File: src/rtl/fft32_out_streamer.sv
// Streams one captured FFT32 frame out bin-by-bin over a valid/ready port.
// It also tracks the peak |re|+|im| bin and flags done edges that arrive while a frame is still in flight.
module fft32_out_streamer #(
    parameter int WORD_SIZE = 16,
    parameter int FRACTION  = 8
) (
    input  logic                      i_clk,
    input  logic                      i_rst,
    input  logic                      i_fft_done,
    input  logic [32*WORD_SIZE-1:0]   i_re_bus,
    input  logic [32*WORD_SIZE-1:0]   i_im_bus,
    input  logic                      i_bin_ready,
    output logic                      o_bin_valid,
    output logic [4:0]                o_bin_idx,
    output logic [WORD_SIZE-1:0]      o_bin_re,
    output logic [WORD_SIZE-1:0]      o_bin_im,
    output logic [WORD_SIZE:0]        o_bin_mag,
    output logic                      o_last,
    output logic                      o_busy,
    output logic                      o_peak_valid,
    output logic [4:0]                o_peak_idx,
    output logic [WORD_SIZE:0]        o_peak_mag,
    output logic                      o_overrun,
    output logic [1:0]                o_state_dbg
);

    // FRACTION only labels the fixed-point format; the datapath never shifts by it.
    if (FRACTION < 0 || FRACTION >= WORD_SIZE) begin : g_bad_fraction
        $error("FRACTION must lie in [0, WORD_SIZE)");
    end

    typedef enum logic [1:0] {
        IDLE   = 2'd0,
        STREAM = 2'd1,
        REPORT = 2'd2
    } state_t;

    state_t                 state_q, state_d;
    logic [4:0]             idx_q, idx_d;
    logic                   done_q;
    logic [4:0]             peak_idx_q, peak_idx_d;
    logic [WORD_SIZE:0]     peak_mag_q, peak_mag_d;
    logic                   peak_valid_q, peak_valid_d;
    logic                   overrun_q, overrun_d;

    logic [WORD_SIZE-1:0]   re_buf_q [32];
    logic [WORD_SIZE-1:0]   im_buf_q [32];

    logic                   done_edge;
    logic                   capture;
    logic                   xfer;
    logic [WORD_SIZE-1:0]   sel_re;
    logic [WORD_SIZE-1:0]   sel_im;
    logic [WORD_SIZE:0]     re_ext;
    logic [WORD_SIZE:0]     im_ext;
    logic [WORD_SIZE:0]     abs_re;
    logic [WORD_SIZE:0]     abs_im;
    logic [WORD_SIZE:0]     mag;

    assign done_edge = i_fft_done && !done_q;

    // Handshake: a bin moves when o_bin_valid && i_bin_ready at a rising clock;
    // while valid is high and ready low, every o_bin_* and o_last holds its value.
    assign o_bin_valid = (state_q == STREAM);
    assign xfer        = o_bin_valid && i_bin_ready;

    // Data outputs are forced to zero whenever no bin is presented, so reset clears them at once.
    assign sel_re = o_bin_valid ? re_buf_q[idx_q] : '0;
    assign sel_im = o_bin_valid ? im_buf_q[idx_q] : '0;

    // One extra bit keeps |most-negative| representable without saturation.
    assign re_ext = {sel_re[WORD_SIZE-1], sel_re};
    assign im_ext = {sel_im[WORD_SIZE-1], sel_im};
    assign abs_re = re_ext[WORD_SIZE] ? (~re_ext + 1'b1) : re_ext;
    assign abs_im = im_ext[WORD_SIZE] ? (~im_ext + 1'b1) : im_ext;
    assign mag    = abs_re + abs_im;

    always_comb begin
        state_d      = state_q;
        idx_d        = idx_q;
        peak_idx_d   = peak_idx_q;
        peak_mag_d   = peak_mag_q;
        peak_valid_d = peak_valid_q;
        overrun_d    = 1'b0;
        capture      = 1'b0;
        unique case (state_q)
            IDLE: begin
                if (done_edge) begin
                    capture      = 1'b1;
                    state_d      = STREAM;
                    idx_d        = 5'd0;
                    peak_idx_d   = 5'd0;
                    peak_mag_d   = '0;
                    peak_valid_d = 1'b0;
                end
            end
            STREAM: begin
                overrun_d = done_edge;
                if (xfer) begin
                    // Strict compare keeps the lowest index on ties.
                    if (mag > peak_mag_q) begin
                        peak_idx_d = idx_q;
                        peak_mag_d = mag;
                    end
                    if (idx_q == 5'd31) begin
                        state_d      = REPORT;
                        peak_valid_d = 1'b1;
                    end else begin
                        idx_d = idx_q + 5'd1;
                    end
                end
            end
            REPORT: begin
                overrun_d = done_edge;
                state_d   = IDLE;
            end
            default: begin
                state_d = IDLE;
            end
        endcase
    end

    always_ff @(posedge i_clk or negedge i_rst) begin
        if (!i_rst) begin
            state_q      <= IDLE;
            idx_q        <= 5'd0;
            done_q       <= 1'b0;
            peak_idx_q   <= 5'd0;
            peak_mag_q   <= '0;
            peak_valid_q <= 1'b0;
            overrun_q    <= 1'b0;
        end else begin
            state_q      <= state_d;
            idx_q        <= idx_d;
            done_q       <= i_fft_done;
            peak_idx_q   <= peak_idx_d;
            peak_mag_q   <= peak_mag_d;
            peak_valid_q <= peak_valid_d;
            overrun_q    <= overrun_d;
        end
    end

    // Frame storage is only observable through the gated outputs, so it needs no reset.
    always_ff @(posedge i_clk) begin
        if (capture) begin
            for (int k = 0; k < 32; k++) begin
                re_buf_q[k] <= i_re_bus[k*WORD_SIZE +: WORD_SIZE];
                im_buf_q[k] <= i_im_bus[k*WORD_SIZE +: WORD_SIZE];
            end
        end
    end

    assign o_bin_idx    = o_bin_valid ? idx_q : 5'd0;
    assign o_bin_re     = sel_re;
    assign o_bin_im     = sel_im;
    assign o_bin_mag    = mag;
    assign o_last       = o_bin_valid && (idx_q == 5'd31);
    assign o_busy       = (state_q != IDLE);
    assign o_peak_valid = peak_valid_q;
    assign o_peak_idx   = peak_idx_q;
    assign o_peak_mag   = peak_mag_q;
    assign o_overrun    = overrun_q;
    assign o_state_dbg  = state_q;

endmodule

File: config.mk
export PLATFORM = asap7
export DESIGN_NAME = fft32_out_streamer
export DESIGN_NICKNAME = d
export VERILOG_FILES = /design/src/rtl/fft32_out_streamer.sv
export SDC_FILE = /design/constraint.sdc
export NUM_CORES = 1
export LEC_CHECK = 0
export BUFFER_PORTS_ARGS = -buffer_cell BUFx2_ASAP7_75t_R
export CORE_MARGIN = 0.75
export CORE_UTILIZATION = 55
export CORNER = TC
export CTS_CLUSTER_DIAMETER = 5
export CTS_CLUSTER_SIZE = 40
export DETAILED_ROUTE_END_ITERATION = 7
export MAX_ROUTING_LAYER = M5
export PLACE_DENSITY = 0.77
export SLEW_MARGIN = 30
export SYNTH_ARGS = -nofsm -noshare
export SYNTH_HDL_FRONTEND = slang
export SYNTH_SLANG_ARGS = --single-unit
File: constraint.sdc
# times in ps, capacitances in fF
create_clock -name i_clk -period 1420 [get_ports i_clk]
set_input_delay 0 -clock i_clk [delete_from_list [all_inputs] [get_ports i_clk]]
set_output_delay 0 -clock i_clk [all_outputs]
set_load 2 [all_outputs]
* Yosys cells after proc, flatten, opt, wreduce, memory -nomap -nowiden
Memories as Yosys holds them, arrays and structs flattened.
Cells that the tools add are included.
** Operators by class
- Equality and inequality tests :: 8
- Bitwise logic cells :: 2
- Add/sub/neg operators :: 4
- Reduce and logical (&&, ||, !) cells :: 12
- Multiplexer cells :: 29
- $lt $le $gt $ge :: 1
** Operators by type and width (count)
- $mux 17 :: 5
- $add 17x1->17 const B :: 2
- $not 17->17 :: 2
- $pmux 17 s2 :: 1
- $mux 16 :: 2
- $mux 5 :: 6
- $pmux 5 s2 :: 2
- $add 17x17->17 :: 1
- $gt 17x17->1 :: 1
- $reduce_and 4->1 :: 3
- $mux 1 :: 8
- $mux 2 :: 3
- $ne 2x1->1 const B :: 3
- $add 5x1->5 const B :: 1
- $eq 5x5->1 const B :: 1
- $ne 2x2->1 const B :: 2
- $pmux 2 s2 :: 1
- $reduce_bool 2->1 :: 2
- $logic_and 1x1->1 :: 3
- $reduce_and 3->1 :: 1
- $eq 2x1->1 const B :: 1
- $eq 2x2->1 const B :: 1
- $logic_not 2->1 :: 1
- $pmux 1 s2 :: 1
- other kinds (2) :: 2
** Storage, ports and cells
- Memory bits (writable) :: 1024
- Memories :: 2
- Register bits after elaboration :: 32
** Memory list
- im_buf_q :: depth 32, bits a word 16, rd ports 1, clocked after Yosys merged registers in 0, wr ports 32, line 47 : logic [WORD_SIZE-1:0] im_buf_q [32];
- re_buf_q :: depth 32, bits a word 16, rd ports 1, clocked after Yosys merged registers in 0, wr ports 32, line 46 : logic [WORD_SIZE-1:0] re_buf_q [32];

* Logic depth before layout (Yosys ltp)
Gate-level depths: netlist of the first run.
- Word-level depth :: 10
- Mapped depth :: 30
- Mapped depth without buffers :: 24

* Worst setup path before layout of the first run
Ideal clock, no wire load.
- Kind :: reg-to-reg
- Start :: register idx_q[0]
- End :: register peak_idx_q[4], in the netlist o_peak_idx[4]
- Data required time :: 1400.8 ps
- Cell stages (with the launch flop) :: 29
- Arrival time :: 865.6 ps
- Path slack :: 535.3 ps
- Library setup time :: 19.2 ps
- Path buffers :: 7
- Cell sequence :: DFFASRHQNx1 > BUFx3 > BUFx4f > BUFx6f > BUFx6f > AND2x2 > AO21x1 > AOI221x1 > AOI22x1 > NAND2x2 > BUFx6f > AND2x2 > XNOR2x2 > FAx1 > INVx1 > FAx1 > INVx1 > OA222x2 > AO21x1 > MAJx2 > MAJx2 > AND5x1 > OA31x2 > AO211x2 > AO21x1 > BUFx6f > AND2x4 > BUFx12f > AO21x1
** Between the ends
- Elaborated cells between the ends (all ways) :: 14
- Classes of those cells :: 3 x add/sub; 1 x order compare; 1 x eq/ne; 4 x mux; 2 x bitwise; 1 x reduce/logical; 2 x memory
** RTL lines
- from (decl) :: line 39 : logic [4:0] idx_q, idx_d;
- from (signal assigned) :: line 134 : idx_q <= idx_d;
- $mem_v2 32x16
- $mux 16 :: line 69 : assign sel_im = o_bin_valid ? im_buf_q[idx_q] : '0;
- net o_bin_im[15] :: line 16 : output logic [WORD_SIZE-1:0] o_bin_im,
- $mux 17 :: line 75 : assign abs_im = im_ext[WORD_SIZE] ? (~im_ext + 1'b1) : im_ext;
- $add 17x17->17 :: line 76 : assign mag = abs_re + abs_im;
- net o_bin_mag[2] :: line 17 : output logic [WORD_SIZE:0] o_bin_mag,
- $gt 17x17->1 :: line 101 : if (mag > peak_mag_q) begin
- $ne 2x1->1 (no line)
- $reduce_and 4->1 (no line)
- to (signal assigned) :: line 136 : peak_idx_q <= peak_idx_d;
- to (decl) :: line 41 : logic [4:0] peak_idx_q, peak_idx_d;
The timed path passes the listed nets, and every way through them passes these cells.
A chain may end at the register's enable or synchronous reset.

* Worst setup path after layout of the first run
- Start :: register idx_q[1]
- End :: register peak_idx_q[1], in the netlist o_peak_idx[1]
** Between the ends
- Longest elaborated chain between the ends :: 9
- Elaborated cells between the ends (all ways) :: 17
- Classes of those cells :: 3 x add/sub; 1 x order compare; 1 x eq/ne; 7 x mux; 2 x bitwise; 1 x reduce/logical; 2 x memory
** Ends and longest elaborated chain (line)
- $mem_v2 32x16, on equally long branches
- $mux 16, on equally long branches :: 68, 69
- $not 17->17, on equally long branches :: 74, 75
- $add 17x1->17, on equally long branches :: 74, 75
- $mux 17, on equally long branches :: 74, 75
- $add 17x17->17 :: 76
- $gt 17x17->1 :: 101
- $ne 2x1->1 (no line)
- $reduce_and 4->1 (no line)
Several ways; a longest one is shown, not always the timed one. The select of a mux whose other input is x is not followed.

==> impl_metrics.json, run 1 <==
{
  "status": "finished with violations",
  "failed_checks": "negative hold slack",
  "min_path_cells": 2,
  "cap_violations": 0,
  "initial_utilization_pct": 55.38,
  "syn_area_per_cell_um2": 0.1327,
  "n_antenna_cell": 0,
  "fp.dieH_um": 37.62,
  "grt_max_degree": 196,
  "wirelength_um": 31580,
  "finalWorstSetupSlack_ps": 246.2,
  "setup_tns_ps": 0,
  "fin_skew_ps": 18.46,
  "firstDrtPassIters": 6,
  "reg2reg_depth": 22,
  "vias": 77960,
  "path_buf_inv": 4,
  "maxSlewViolCount": 0,
  "drive_gt1_share_pct": 55.00,
  "r2r_slack_ps": 246,
  "rr_startpoint": "idx_q[1]",
  "synth_simple_gate_area_share_pct": 21.52,
  "synthXorXnorAreaFrac_pct": 1.591,
  "cp_max_fo": 57,
  "post_drt_wl_per_cell_um": 3.245,
  "synthCells": 5407,
  "fp.dieArea_um2": 1415,
  "clockRootBuffer": "BUFx8",
  "portBuffers": 1110,
  "post-place-ws_ps": 293.5,
  "post-route-min-period_ps": 1174,
  "grt_pass1_vias": 57570,
  "setup_viol": 0,
  "fillers": 3746,
  "cpPeakStageDelay_ps": 121,
  "post-route-util_pct": 82.81,
  "area_delta_synth_final_pct": 49.52,
  "ctsResizeCount": 0,
  "ys_seq_area_share_pct": 43.31,
  "crit_type": "reg -> reg",
  "h-tree-depth": 4,
  "layout.nets": 10320,
  "cts_tree": "done",
  "fin_area_um2": 1073,
  "crit_path_start_kind": "flip-flop",
  "cts_buffer_depth": 3,
  "yosysWarnings": 1,
  "postCtsSetupBuffers": 0,
  "drtIter0Drc": 2608,
  "gr-total-overflow": 0,
  "ys_seq_elements": 1056,
  "synth_adder_area_share_pct": 0.2764,
  "arrival_ps": 1268,
  "finalCritPeriodShare_pct": 82.66,
  "place_hpwl_um": 16910,
  "vias_per_cell": 8.011,
  "end_kind": "flip-flop",
  "clk_pin_slew_ps": 10,
  "ant_nets": 0,
  "cts_num_sinks": 1056,
  "hp-class": "in -> reg",
  "ys_types": 55,
  "path_cells": "INVx1, AND2x2, BUFx6f, AOI221x1, AOI22x1, NAND2x2, AND2x2, XNOR2x2, FAx1, INVx1, FAx1, INVx1, OA222x2, AO21x1, MAJx2, MAJx2, AND5x1, OA31x2, AO211x2, AO21x1, AND2x4, AO21x1",
  "slowest_stage": "DFFASRHQNx1",
  "fmaxAchievable_mhz": 852.0,
  "relSlewSlack_pct": 9.791,
  "design.core.area_um2": 1295,
  "cts_made_buffers": 133,
  "syn-cell-area_um2": 717.4,
  "drc": 0,
  "synth_compound_area_share_pct": 27.87,
  "min_to": "re_buf_q[16][14]",
  "grt_util_all_layers_pct": 27.00,
  "synth_comb_area_leader": "compound AO/OA/AOI/OAI gates",
  "gp_congestion": 0.7055,
  "core.rowCount": 133,
  "crit_family": "compound AO/OA/AOI/OAI gates",
  "r2r_end": "o_peak_idx[1]",
  "dpl_cell_area_um2": 782.7,
  "hold_viol_final": 1033,
  "grt_pass1_wl_um": 35420,
  "rsz0062_at_grt": "no",
  "whs_ps": -90.42,
  "tightest_slew_ps": 288.7,
  "io_pins": 1111,
  "min_from": "i_re_bus[270]",
  "dieWidth_um": 37.62,
  "clock_latency_ps": 129,
  "critPathRequiredTime_ps": 1514
}
-- cell usage in the layout, fill, tap and decap left out, types with 39 or more instances in the layout --
master,Yosys,routed
NOR2x1,1009,1009
DFFHQNx1,1024,1024
AO21x1,1539,1539
AO221x1,89,89
AOI221x1,49,49
NAND2x1,61,61
INVx1,84,84
AO22x1,106,106
AOI22x1,39,39
BUFx16f,0,145
XNOR2x2,39,39
OA211x2,48,48
AND2x2,540,540
BUFx2,360,4091
-- Yosys cell counts (all sizes together) --
cell	instances	share of area, %
AOI22	39	0.79
AO31	3	0.098
BUF	437	4.8
AND2	541	6.6
OA22	17	0.35
XNOR2	41	0.92
AOI221	49	1.4
OAI21	4	0.065
NOR3	2	0.045
AOI21	8	0.13
AO221	89	1.8
NAND2	64	0.80
OAI22	23	0.47
MAJ	12	0.22
AO22	106	1.9
OA31	11	0.34
AND5	6	0.098
OR3	36	0.44
DFFASRHQN	32	1.7
OA211	48	0.78
OA221	1	0.033
DFFHQN	1024	42
OA21	23	0.33
NAND3	7	0.16
FA	2	0.057
AO21	1543	19
AOI211	10	0.24
OA33	1	0.020
AND4	8	0.11
OR4	23	0.33
AO211	2	0.065
OA222	1	0.024
OR2	18	0.22
TIEHI	1	0.0061
AO32	5	0.081
AO222	3	0.073
NOR2	1009	12
AND3	28	0.34
INV	95	0.61
XOR2	30	0.67
OR5	4	0.065
AO33	1	0.020
-- flip-flops by register name, indices dropped and copies added, names as in the netlist --
name          cells
o_state_dbg       2
idx_q             5
o_peak_mag       17
done_q            1
o_peak_valid      1
o_overrun         1
im_buf_q        512
o_peak_idx        5
re_buf_q        512
-- layer usage --
metal  global-route usage (%)  up-vias  wire length, µm
M1                          -    26250                -
M2                      47.01    39020             8234
M3                      41.22    10560            15440
M4                      7.721     2125             5820
M5                      5.760        0             2078
M6                          -        0                0
M7                          -        -                0
-- worst max-delay path by stage --
| stage | start | endpoint | cells past startpoint | slack (ps) |
|---|---|---|---|---|
| floorplan | idx_q[0] | o_peak_idx[4] | 28 | 535 |
| finish | idx_q[1] | o_peak_idx[1] | 22 | 246 |
| CTS | idx_q[1] | o_peak_idx[1] | 22 | 284 |
| detailed placement | idx_q[1] | o_peak_idx[4] | 22 | 294 |
| global route | idx_q[1] | o_peak_idx[4] | 22 | 222 |
| global placement | idx_q[1] | o_peak_idx[1] | 22 | 299 |
-- worst register-to-register path: stages (launching register included) --
cell and delay, ps:
DFFASRHQNx1 121, INVx1 90, AND2x2 102, BUFx6f 65, AOI221x1 89, AOI22x1 47
NAND2x2 34, AND2x2 34, XNOR2x2 29, FAx1 24, INVx1 22, FAx1 106
INVx1 48, OA222x2 40, AO21x1 18, MAJx2 25, MAJx2 25, AND5x1 43
OA31x2 29, AO211x2 30, AO21x1 50, AND2x4 51, AO21x1 27
-- final cells by class --
type                            instances  area (µm²)  area share (%)
Tie cell                               32       1.400          0.1305
Multi-Input combinational cell       3818       367.8           34.29
Clock inverter                         53       10.12          0.9433
Tap cell                              333       9.710          0.9052
Inverter                               95       4.505          0.4200
Sequential cell                      1056       310.7           28.97
Clock buffer                          190       54.35           5.067
Timing Repair Buffer                 4155       314.0           29.28
-- metrics by stage --
step                      cells  hold WS [ps]
after floorplan            5438        -21.16
after global placement     6487         12.25
after detailed placement   6495         12.74
after CTS                  8088        -107.3
after global routing       9732        -97.21
final                      9732        -90.42
-- logic make-up (layout without fill, tap and decap cells) --
group	after synthesis	after routing
xor+xnor	71	71
flops	1056	1056
buf+inv	532	4493
compound gates	1987	1987
simple gates	1746	1746
fa+ha+maj	14	14
other cells	1	32
-- repair_timing --
item | 4_1_cts | 5_1_grt
hold buffers | 1350 | 1623
hold endpoints to repair | 1071 | 1034
endpoints found under the setup margin | 0 | 0
Power of run 1 is left out: the tool's default activity adds up to more than one toggle a clock period on the data nets, which glitch-free logic cannot reach.
==> inputs of run 2 (changes only) <==
Clock period 1420 ps to 1120 ps, I/O delays scaled along.
==> run 2 against run 1 <==
Net effect:
- the run still ends with negative hold slack unresolved
- global-route usage rose by 0.12 points
- critical path type unchanged
- critical path depth rose by 2
- sequential share of layout area barely moved
==> impl_metrics.json, run 2 (synthesis gave the netlist of run 1 again) <==
{
  "status": "finished with violations",
  "failed_checks": "negative hold slack",
  "fmaxAchievable_mhz": 908.2,
  "layout.nets": 10350,
  "multi_input_area_um2": 367.8,
  "rr_startpoint": "idx_q[0]",
  "r2r_slack_ps": 19,
  "post-route-min-period_ps": 1101,
  "reg2reg_depth": 24,
  "post_drt_wl_per_cell_um": 3.244,
  "finalCritPeriodShare_pct": 98.31,
  "grt_pass1_vias": 57780,
  "fillers": 3728,
  "crit_type": "reg -> reg",
  "portBuffers": 1110,
  "fin_area_um2": 1074,
  "cpPeakStageDelay_ps": 108,
  "initial_utilization_pct": 55.38,
  "vias_per_cell": 8.017,
  "gr-total-overflow": 0,
  "grt_util_all_layers_pct": 27.12,
  "relSlewSlack_pct": 26.75,
  "final_cell_mix": "4108 x BUFx2, 1539 x AO21x1, 1024 x DFFHQNx1, 1009 x NOR2x1, 540 x AND2x2",
  "firstDrtPassIters": 8,
  "drc": 0,
  "area_delta_synth_final_pct": 49.66,
  "tightest_slew_ps": 234.4,
  "place_hpwl_um": 16900,
  "min_path_cells": 3,
  "end_kind": "flip-flop",
  "post-route-util_pct": 82.89,
  "fp.dieArea_um2": 1415,
  "slowest_stage": "FAx1",
  "rsz0062_at_grt": "no",
  "vias": 78290,
  "arrival_ps": 1189,
  "clockRootBuffer": "BUFx8",
  "setup_tns_ps": 0,
  "r2r_end": "o_peak_mag[3]",
  "min_to": "re_buf_q[7][14]",
  "whs_ps": -82.16,
  "hold_viol_final": 1033,
  "path_buf_inv": 5,
  "hp-class": "in -> reg",
  "cts_tree": "done",
  "crit_path_start_kind": "flip-flop",
  "design.core.area_um2": 1295,
  "clock_latency_ps": 123,
  "seqCellArea_um2": 310.7,
  "clk_pin_slew_ps": 11,
  "n_antenna_cell": 0,
  "cts_made_buffers": 137,
  "gp_congestion": 0.6999,
  "drtIter0Drc": 2528,
  "h-tree-depth": 4,
  "dieWidth_um": 37.62,
  "cp_max_fo": 92,
  "ctsResizeCount": 0,
  "grt_pass1_wl_um": 35660,
  "io_pins": 1111,
  "cap_violations": 0,
  "fin_skew_ps": 15.93,
  "fp.dieH_um": 37.62,
  "setup_viol": 0,
  "min_from": "i_re_bus[126]",
  "critPathRequiredTime_ps": 1208,
  "cts_buffer_depth": 3,
  "grt_max_degree": 196,
  "crit_family": "compound AO/OA/AOI/OAI gates",
  "path_cells": "BUFx10, BUFx24, AND2x2, AO21x1, AO222x2, OR3x1, AND4x1, INVx2, AND2x2, XNOR2x2, FAx1, INVx1, FAx1, INVx1, OA222x2, AO21x1, MAJx2, MAJx2, AND5x1, OA31x2, AO211x2, NOR3x1, AO22x1, AOI221x1",
  "maxSlewViolCount": 0,
  "dpl_cell_area_um2": 783.3,
  "wirelength_um": 31680,
  "cts_num_sinks": 1056,
  "final_common_cell": "BUFx2",
  "ant_nets": 0,
  "core.rowCount": 133,
  "drive_gt1_share_pct": 55.15
}
[run 2: through the flow]
stage	std cells	setup WS [ps]	hold slack, ps
2_1_floorplan	5438	235.3	-21.16
3_3_place_gp	6511	82.71	12.36
3_5_place_dp	6511	66.49	12.50
4_1_cts	8121	64.22	-107.5
5_1_grt	9765	19.50	-90.43
6_report	9765	18.91	-82.16
[run 2: final cells by class]
cell class / count / share of cell area, %
sequential: 1056 / 28.94
tap: 333 / 0.9044
inverter: 95 / 0.4196
tie: 32 / 0.1304
timing repair buffer: 4176 / 29.14
multi-input combinational: 3818 / 34.26
clock inverter: 54 / 0.8148
clock buffer: 201 / 5.390
[run 2: worst max-delay path by stage]
stage / start / end / slack (ps) / cells past startpoint
final: idx_q[0] / o_peak_mag[3] / 19 / 24
after global routing: idx_q[0] / o_peak_idx[4] / 20 / 24
after CTS: idx_q[0] / o_peak_idx[0] / 64 / 24
after detailed placement: idx_q[0] / o_peak_idx[0] / 66 / 24
after global placement: idx_q[0] / o_peak_idx[1] / 83 / 24
after floorplan: idx_q[0] / o_peak_idx[4] / 235 / 28
[run 2: worst min-delay path, stage by stage]
cell    delay, ps
BUFx2          15
AND2x2         19
AO21x1         18
[run 2: timing repair]
item                       in CTS  in global routing
hold endpoints to repair     1082               1065
hold buffers                 1355               1630
setup buffers                   0                  0
setup endpoints to repair       0                  0
[run 2: routing by layer]
metal  global-route usage, %  routed length (µm)  vias up
M7                         -                   0        -
M6                         -                   0        0
M5                     7.372                2272        0
M4                     8.115                5495     2038
M3                     40.82               15470    10400
M2                     46.13                8437    39530
M1                         -                   -    26310
Power of run 2 is left out for the same reason.
==> inputs of run 3 (changes only) <==
Settings changed: RECOVER_POWER from default to 25, TNS_END_PERCENT from default to 30.
==> run 3 against run 2 <==
Net effect:
- the flow finishes with violations (negative hold slack, max-capacitance violations, max-slew violations)
- non-clock buffer count is the same
- global-route usage stayed put
- critical endpoint is now o_peak_idx[0]
- wire length about the same
- critical path type unchanged
- final area decreased by 0.11%
- register-to-register slack worse by 5 ps
- maximum frequency shrank 0.46%
- flip-flop and latch count is the same
- first-iteration DRC count increased by 2.5%
- via count decreased by 0.12%
- final cell count did not move
==> impl_metrics.json, run 3 (synthesis gave the netlist of run 1 again) <==
{
  "status": "finished with violations",
  "failed_checks": "negative hold slack, max-capacitance violations, max-slew violations",
  "final_cell_mix": "4121 x BUFx2, 1539 x AO21x1, 1024 x DFFHQNx1, 1009 x NOR2x1, 540 x AND2x2",
  "initial_utilization_pct": 55.38,
  "fp.dieH_um": 37.62,
  "relSlewSlack_pct": -50.80,
  "finalCritPeriodShare_pct": 98.77,
  "critPathRequiredTime_ps": 1216,
  "rr_startpoint": "idx_q[0]",
  "n_antenna_cell": 0,
  "rsz0062_at_grt": "no",
  "drtIter0Drc": 2591,
  "ctsResizeCount": 0,
  "min_from": "i_re_bus[16]",
  "arrival_ps": 1202,
  "postCtsSetupBuffers": 0,
  "place_hpwl_um": 16900,
  "min_path_cells": 2,
  "area_delta_synth_final_pct": 49.50,
  "layout.cells.non_filler": 9765,
  "fillers": 3742,
  "hold_buffers": 1355,
  "clock_latency_ps": 123,
  "firstDrtPassIters": 5,
  "crit_type": "reg -> reg",
  "fin_skew_ps": 15.42,
  "final_common_cell": "BUFx2",
  "portBuffers": 1110,
  "gp_congestion": 0.6999,
  "dpl_cell_area_um2": 783.3,
  "cts_tree": "done",
  "post-route-min-period_ps": 1106,
  "ant_nets": 0,
  "dieWidth_um": 37.62,
  "cts_num_sinks": 1056,
  "h-tree-depth": 4,
  "grt_pass1_vias": 57780,
  "grt_util_all_layers_pct": 27.12,
  "whs_ps": -83.12,
  "post_drt_wl_per_cell_um": 3.246,
  "grt_pass1_wl_um": 35660,
  "setup_viol": 0,
  "io_pins": 1111,
  "vias": 78190,
  "vias_per_cell": 8.007,
  "cts_buffer_depth": 3,
  "cp_max_fo": 92,
  "multi_input_area_um2": 367.8,
  "seqCellArea_um2": 310.7,
  "hp-class": "in -> reg",
  "fin_area_um2": 1073,
  "cp-startpoint": "idx_q[0]",
  "crit_path_start_kind": "flip-flop",
  "reg2reg_depth": 24,
  "gr-total-overflow": 0,
  "fp.dieArea_um2": 1415,
  "drc": 0,
  "cts_made_buffers": 137,
  "design.core.area_um2": 1295,
  "grt_max_degree": 196,
  "dp.cells": 6511,
  "core.rowCount": 133,
  "maxSlewViolCount": 355,
  "end_kind": "flip-flop",
  "drive_gt1_share_pct": 55.13,
  "post-route-util_pct": 82.80,
  "cap_violations": 1,
  "fmaxAchievable_mhz": 904.0,
  "hold_viol_final": 1033,
  "setup_tns_ps": 0,
  "clk_pin_slew_ps": 11,
  "layout.nets": 10350,
  "tightest_slew_ps": 482.6,
  "clockRootBuffer": "BUFx8",
  "wirelength_um": 31700
}
## run 3: changes by cell type in the layout (fill, tap and decap cells not counted)
cell,delta
BUFx6f,-6
BUFx10,-2
BUFx4,+1
INVx1,+2
BUFx2,+13
BUFx24,-1
INVx3,-1
INVx2,-1
BUFx3,-5
## run 3: final cells by class
type	instances	share of cell area, %
Inverter	95	0.4160
Sequential cell	1056	28.97
Multi-Input combinational cell	3818	34.29
Timing Repair Buffer	4176	29.07
Tap cell	333	0.9054
Clock buffer	201	5.395
Tie cell	32	0.1305
Clock inverter	54	0.8156
## run 3: path summary, 6_finish.rpt
kind / slack, ps / to
hold / removal: -83 / re_buf_q[1][0]
setup reg to reg: 14 / o_peak_idx[0]
min in group asynchronous: 13 / o_peak_mag[0]
max in group asynchronous: 1055 / idx_q[2]
setup / recovery: 14 / o_peak_idx[0]
hold reg to reg: 65 / im_buf_q[7][14]
## run 3: critical path, cell delays in order (launching register included)
cell and delay (ps):
DFFASRHQNx1 98, BUFx10 52, BUFx24 61, AND2x2 42, AO21x1 23, AO222x2 43, OR3x1 37, AND4x1 30
INVx2 27, AND2x2 26, XNOR2x2 38, FAx1 24, INVx1 21, FAx1 106, INVx1 49, OA222x2 40
AO21x1 18, MAJx2 25, MAJx2 25, AND5x1 43, OA31x2 29, AO211x2 29, AO21x1 52, AND2x4 50
AO21x1 27
## run 3: routing by layer
layer  vias up  GRT usage, %  routed length, µm
M2       39570         46.13               8431
M1       26310             -                  -
M5           0         7.372               2253
M3       10280         40.82              15530
M6           0             -                  0
M4        2042         8.115               5483
M7           -             -                  0
## run 3: metrics by stage
step | worst slack (ps) | hold slack (ps)
after CTS | 64.22 | -107.5
after global placement | 82.71 | 12.36
after global routing | 19.57 | -90.43
after detailed placement | 66.49 | 12.50
after floorplan | 235.3 | -21.16
final | 13.77 | -83.12
Power of run 3 is left out for the same reason.
